File: config.mk
export PLATFORM = asap7
export DESIGN_NAME = demux1_8_deser
export DESIGN_NICKNAME = d
export VERILOG_FILES = /design/src/rtl/demux_pkg.sv /design/src/rtl/bit_pos_counter.sv /design/src/rtl/demux1_8_deser.sv
export SDC_FILE = /design/constraint.sdc
export NUM_CORES = 1
export LEC_CHECK = 0
export ABC_AREA = 1
export BUFFER_PORTS_ARGS = -buffer_cell BUFx3_ASAP7_75t_R
export CORE_MARGIN = 2
export CORE_UTILIZATION = 40
export CORNER = TC
export CTS_BUF_LIST = BUFx8_ASAP7_75t_R
export CTS_CLUSTER_DIAMETER = 5
export CTS_CLUSTER_SIZE = 28
export DETAILED_ROUTE_END_ITERATION = 10
export PLACE_DENSITY = 0.64
export SYNTH_ARGS = -nofsm -noshare
export SYNTH_HDL_FRONTEND = slang
export SYNTH_SLANG_ARGS = --single-unit
export TNS_END_PERCENT = 20
File: constraint.sdc
# times in ps, capacitances in fF
create_clock -name clk -period 643 [get_ports clk]
set_input_delay 128.6 -clock clk [delete_from_list [all_inputs] [get_ports clk]]
set_output_delay 128.6 -clock clk [all_outputs]
set_load 1 [all_outputs]
File: src/rtl/demux_pkg.sv
// Shared word and index types for the 8:1 bit-select mux and the
// matching 1:8 deserializer on the receive side.
package demux_pkg;

    localparam int DEMUX_WIDTH = 8;
    localparam int DEMUX_SEL_W = $clog2(DEMUX_WIDTH);

    typedef logic [DEMUX_WIDTH-1:0] demux_word_t;
    typedef logic [DEMUX_SEL_W-1:0] demux_idx_t;

endpackage

File: src/rtl/bit_pos_counter.sv
// Bit position counter: steps 0..WIDTH-1 on each accepted bit and
// wraps, with synchronous reset and abort.
module bit_pos_counter
    import demux_pkg::*;
#(
    parameter int WIDTH = DEMUX_WIDTH,
    parameter int SEL_W = $clog2(WIDTH)
) (
    input  logic             clk,
    input  logic             rst,
    input  logic             clr,
    input  logic             inc,
    output logic [SEL_W-1:0] idx,
    output logic             last
);

    localparam logic [SEL_W-1:0] LAST_IDX = SEL_W'(WIDTH - 1);

    assign last = (idx == LAST_IDX);

    always_ff @(posedge clk) begin
        if (rst) begin
            idx <= '0;
        end else if (clr) begin
            idx <= '0;
        end else if (inc) begin
            idx <= last ? '0 : idx + SEL_W'(1);
        end
    end

endmodule

File: src/rtl/demux1_8_deser.sv
// Serial-to-parallel deserializer: LSB-first bit capture into a partial
// register, with a one-word valid/ready output buffer.
module demux1_8_deser
    import demux_pkg::*;
#(
    parameter int WIDTH = DEMUX_WIDTH,
    parameter int SEL_W = $clog2(WIDTH)
) (
    input  logic             clk,
    input  logic             rst,
    input  logic             clr,
    input  logic             in_bit,
    input  logic             in_valid,
    output logic             in_ready,
    output logic [WIDTH-1:0] out_data,
    output logic             out_valid,
    input  logic             out_ready,
    output logic [SEL_W-1:0] idx
);

    // The top bit never lands here; it goes straight into out_data.
    logic [WIDTH-2:0] partial;
    logic [WIDTH-2:0] partial_next;
    logic             last;
    logic             accept;
    logic             complete;

    assign in_ready = !last || !out_valid || out_ready;
    assign accept   = in_valid && in_ready && !clr;
    assign complete = accept && last;

    bit_pos_counter #(
        .WIDTH (WIDTH),
        .SEL_W (SEL_W)
    ) u_pos (
        .clk  (clk),
        .rst  (rst),
        .clr  (clr),
        .inc  (accept),
        .idx  (idx),
        .last (last)
    );

    always_comb begin
        partial_next = partial;
        if (complete) begin
            partial_next = '0;
        end else if (accept) begin
            for (int k = 0; k < WIDTH - 1; k++) begin
                if (idx == SEL_W'(k)) begin
                    partial_next[k] = in_bit;
                end
            end
        end
    end

    always_ff @(posedge clk) begin
        if (rst || clr) begin
            partial <= '0;
        end else begin
            partial <= partial_next;
        end
    end

    // A completing word refills the buffer even while it is being drained.
    always_ff @(posedge clk) begin
        if (rst) begin
            out_data  <= '0;
            out_valid <= 1'b0;
        end else if (complete) begin
            out_data  <= {in_bit, partial};
            out_valid <= 1'b1;
        end else if (out_valid && out_ready) begin
            out_valid <= 1'b0;
        end
    end

endmodule

==> results of run 1 <==
## final cells by class
cell class / instances / area [µm²]
Sequential cell: 19 / 5.54
Fill cell: 197 / 18.0
Timing Repair Buffer: 18 / 1.57
Clock buffer: 3 / 0.525
Multi-Input combinational cell: 71 / 8.14
Tap cell: 44 / 1.28
Inverter: 24 / 1.09
Clock inverter: 1 / 0.0583
## routing by layer
layer / vias to the layer above / track usage (%)
M5: 0 / 1.11
M3: 25 / 5.86
M1: 407 / -
M7: - / 0
M4: 8 / 2.08
M2: 475 / 6.93
M6: 0 / 0
## cell usage after synthesis
library cell and instances:
OR4x1 4, BUFx2 2, NAND2x1 6, NOR2x2 6, OAI21x1 7, NOR3x1 1, DFFHQNx1 19, AND2x2 4
OR3x1 3, BUFx6f 1, AO211x2 1, NOR2x1 9, BUFx4f 1, INVx1 23, AO21x1 5, AOI21x1 15
AND2x4 3, NAND2x2 3, AOI211x1 1, INVx4 1, NAND3x1 3
## registers in the layout (all words and copies together), names as in the netlist
register   count
out_data       8
out_valid      1
partial        7
u_pos.idx      3
## cell families (layout without fill, tap and decap cells)
kind of cell	after synthesis	after routing	share of synthesized area, %
simple gates	42	42	31.1
compound gates	29	29	22.5
buf+inv	28	46	9.89
flops	19	19	36.5
## where the power goes
| part | internal, µW | leakage [µW] | switching [µW] |
|---|---|---|---|
| Combinational | 1.49 | 0.0118 | 3.18 |
| Sequential | 35.3 | 0.00416 | 0.177 |
| Clock | 16.3 | 0.000767 | 11.8 |
| Total | 53.1 | 0.0167 | 15.2 |
## metrics by stage
stage	hold slack, ps	setup WS, ps	cells	utilization [%]	total power, µW
6_report	65.7	278	180	50.2	68.3
5_1_grt	68.8	271	180	50.2	69.9
4_1_cts	66.1	277	180	50.2	68.6
3_5_place_dp	65.9	278	176	48.6	41.3
3_3_place_gp	65.3	278	176	48.6	41.3
2_1_floorplan	63.5	318	118	-	40.2
## path summary, 6_finish.rpt
path	from	end	slack [ps]	depth (start not counted)
max	out_ready	in_ready	278	5
min	partial[5]$_SDFFE_PP0P_	partial[5]$_SDFFE_PP0P_	66	3
max reg2reg	u_pos.idx[0]$_SDFFE_PP0P_	partial[4]$_SDFFE_PP0P_	362	6
min reg2reg	partial[5]$_SDFFE_PP0P_	partial[5]$_SDFFE_PP0P_	66	3
## critical path, stage by stage
cell	delay, ps
BUFx3	14
NOR2x1	30
AND2x4	33
NAND2x1	9
BUFx3	19
==> flow_summary.ini, run 1 <==
[cts]
cts_buffers = 3
post-cts-setup-buffers = 0
cts_resized = 0
hold_buffers = 0
cts_tree = built
clockBufferDepth = 2
clock-sinks = 19
htree_levels = 1
cts_root_buffer = BUFx8
clk_latency_ps = 45
clk_pin_slew_ps = 16

[logic_synthesis]
synth_seq_cells = 19
avgSynthCellArea_um2 = 0.129
yosysTopAreaCell = DFFHQNx1
ys_warn_count = 1
syn_inst = 118
mappedNetlistArea_um2 = 15.2
syn-num-nets = 124
synth_top_cell_area_share_pct = 36.5
synth_area_leaders = DFFHQNx1, AOI21x1, INVx1, NOR2x2, OAI21x1
netlist-cell-type-count = 21
ys_seq_area_share_pct = 36.5

[timing]
fin_skew_ps = 2.23
hold_violations = 0
worst_slew_pin_slew_ps = 80.9
relSlewSlack_pct = 74.7
final-setup-viol-count = 0
rsz0062_at_grt = false
period_needed_ps = 365
max_freq_mhz = 2740
fin_crit_sh_pct = 56.8
drv_slew = 0
fin_tns_setup_ps = 0

[floorplanning]
fp.dieW_um = 10.2
start_util_pct = 41.9
num_rows = 22
core_um2 = 36.2
die_area_um2 = 103
ios = 19
die_h_um = 10.2

[drt]
viasPerCell = 5.08
top_layer = M5
via_count = 915
ant_nets = 0
wl_m3_um = 111
wl_per_cell_um = 1.34
drt-total-wl_um = 242
drtIter0Drc = 14
wl_m2_um = 104
drc_errors = 0
wl_m4_um = 22
first_pass_iters = 2

[global_routing]
grt_max_degree = 14
overflow = 0
grt_pass1_vias = 913
grt_first_pass_wirelength_um = 421
grt_usage_pct = 3.25

[placed_design]
io_buffers = 18
place_area_um2 = 17.6
place.gp.congestion = 0.490
hpwl_um = 204

[finish]
layout_commonest_cell = INVx1
nets = 143
drive_gt1_share_pct = 29.4
fin_area_um2 = 18.2
layout_common_cells = INVx1, DFFHQNx1, BUFx3, AOI21x1, NOR2x1
synthToLayoutAreaGrowth_pct = 20.0
antenna_cells = 0

[setup_path]
crit_type = primary input to primary output
worstSetupStartpointType = primary input
crit_fanout = 8
critPathArrivalTime_ps = 237
cp-end-kind = primary output
critPathRequiredTime_ps = 514

[status]
status = finished, final reports clean

[flow_run]
cap_viol_max_count = 0

[power]
power.leakage_uw = 0.0167
cellPowerDensity_nw_per_um2 = 3750
peakVddDrop_mv = 0.998

[hold_path]
hold_path.class = flop to flop
Note: power is estimated with default switching activity, not from simulation.
==> run 2, diff against run 1 <==
--- a/config.mk
+++ b/config.mk
@@ -14,7 +14,7 @@
 export CTS_CLUSTER_DIAMETER = 5
 export CTS_CLUSTER_SIZE = 28
 export DETAILED_ROUTE_END_ITERATION = 10
-export PLACE_DENSITY = 0.64
+export PLACE_DENSITY = 0.67
 export SYNTH_ARGS = -nofsm -noshare
 export SYNTH_HDL_FRONTEND = slang
 export SYNTH_SLANG_ARGS = --single-unit
==> constraint.sdc (replaced) <==
# times in ps, capacitances in fF
create_clock -name clk -period 330 [get_ports clk]
set_input_delay 66 -clock clk [delete_from_list [all_inputs] [get_ports clk]]
set_output_delay 66 -clock clk [all_outputs]
set_load 1 [all_outputs]
==> run 2 against run 1 <==
Combinational power is 93% higher. First-iteration DRC count down 43%. Routed wire length up 2.1%. Clock skew decreased by 0.73 ps. Sequential share of layout area is essentially flat. Global-route usage fell by 0.055 points. Worst setup slack lost 230 ps. Cell count did not move. Final area barely moved. Clock power up 90%. Critical path depth shrank 1.
==> flow_summary.ini, run 2 (synthesized netlist as in run 1, its figures left out) <==
[status]
status = finished, final reports clean

[flow_run]
cap_viol_max_count = 0

[floorplanning]
die_h_um = 10.2
fp.dieW_um = 10.2
ios = 19
core_um2 = 36.2
num_rows = 22
start_util_pct = 41.9
die_area_um2 = 103

[timing]
finalHoldWorstSlack_ps = 36.8
relSlewSlack_pct = 74.1
drv_slew = 0
rsz0062_at_grt = false
final-setup-viol-count = 0
max_freq_mhz = 3540
period_needed_ps = 283
worst_slew_pin_slew_ps = 82.9
fin_tns_setup_ps = 0
hold_violations = 0
fin_crit_sh_pct = 85.7
fin_skew_ps = 1.50

[placed_design]
place.gp.congestion = 0.492
hpwl_um = 212
dp.cells = 176
place_area_um2 = 17.6
io_buffers = 18

[setup_path]
critPathArrivalTime_ps = 217
worstSetupStartpointType = flop
timing.rr.start = u_pos.idx[0]$_SDFFE_PP0P_
worstReg2RegEnd = partial[2]$_SDFFE_PP0P_
rr_worst_depth = 6
crit_fanout = 8
timing.reg2reg.setup_slack_ps = 52
cp-end-kind = primary output
crit_type = flop to primary output
critPathRequiredTime_ps = 264

[cts]
clk_latency_ps = 44
clk_pin_slew_ps = 15
cts_buffers = 3
clock-sinks = 19
cts_resized = 0
clockBufferDepth = 2
hold_buffers = 0
post-cts-setup-buffers = 0
cts_root_buffer = BUFx8
cts_tree = built
htree_levels = 1

[hold_path]
holdPathStages = 2
hold_path.class = primary input to flop
holdPathEnd = out_data[0]$_SDFFE_PP0P_
worstHoldStart = rst

[drt]
first_pass_iters = 2
ant_nets = 0
drtIter0Drc = 8
viasPerCell = 5.21
via_count = 938
drt-total-wl_um = 247
wl_per_cell_um = 1.37
drc_errors = 0

[finish]
reg.largest.list = out_data x8, partial x7, u_pos.idx x3
largest_reg_flops = 8
stdcell_count = 180
regMostFlops = out_data
nets = 143
drive_gt1_share_pct = 28.7
nFillCells = 201
final_util_pct = 50.2
layout_commonest_cell = INVx1
fin_area_um2 = 18.2
synthToLayoutAreaGrowth_pct = 19.9
layout_common_cells = INVx1, DFFHQNx1, BUFx3, AOI21x1, NOR2x1
antenna_cells = 0

[power]
cellPowerDensity_nw_per_um2 = 7240
power.leakage_uw = 0.0167
peakVddDrop_mv = 2.13

[global_routing]
grt_max_degree = 14
grt_pass1_vias = 910
grt_first_pass_wirelength_um = 419
grt_usage_pct = 3.20
overflow = 0
-- run 2: cell types whose count changed in the layout (fill, tap and decap cells not counted) --
| cell | previous run | this run |
|---|---|---|
| INVx1 | 23 | 24 |
| INVx2 | 1 | 0 |
-- run 2: how the worst max path moves through the flow --
stage	start	cells past startpoint	slack, ps	end
after floorplan	u_pos.idx[0]$_SDFFE_PP0P_	7	86	out_data[4]$_SDFFE_PP0P_
after global placement	out_ready	7	48	partial[0]$_SDFFE_PP0P_
after detailed placement	out_ready	7	42	partial[2]$_SDFFE_PP0P_
after CTS	u_pos.idx[2]$_SDFFE_PP0P_	4	47	in_ready
after global routing	u_pos.idx[0]$_SDFFE_PP0P_	6	39	partial[2]$_SDFFE_PP0P_
final	u_pos.idx[2]$_SDFFE_PP0P_	4	47	in_ready
-- run 2: layout make-up --
class / count / area, µm² / share of cell area [%]
tap: 44 / 1.28 / 7.05
timing repair buffer: 18 / 1.57 / 8.65
sequential: 19 / 5.54 / 30.4
clock inverter: 1 / 0.0437 / 0.240
multi-input combinational: 71 / 8.14 / 44.7
inverter: 24 / 1.09 / 6.01
clock buffer: 3 / 0.525 / 2.88
-- run 2: per-layer routing --
layer / track usage, % / routed length, µm
M7: 0 / 0
M6: 0 / 0
M5: 0.865 / 3
M4: 1.92 / 30
M3: 5.83 / 112
M2: 7.04 / 101
-- run 2: where the power goes --
part | switching, µW | internal, µW | leakage (µW)
Sequential | 0.351 | 68.8 | 0.00416
Combinational | 6.14 | 2.90 | 0.0118
Clock | 21.9 | 31.5 | 0.000742
-- run 2: per-stage QoR --
stage	worst slack (ps)	power, µW
2_1_floorplan	86.0	78.3
3_3_place_gp	47.8	80.4
3_5_place_dp	41.7	80.5
4_1_cts	47.0	133
5_1_grt	38.8	134
6_report	47.1	132
-- run 2: critical path, cell delays in order (launching register included) --
cell and delay, ps:
DFFHQNx1 85, INVx4 25, AND2x4 29, NAND2x1 12, BUFx3 20
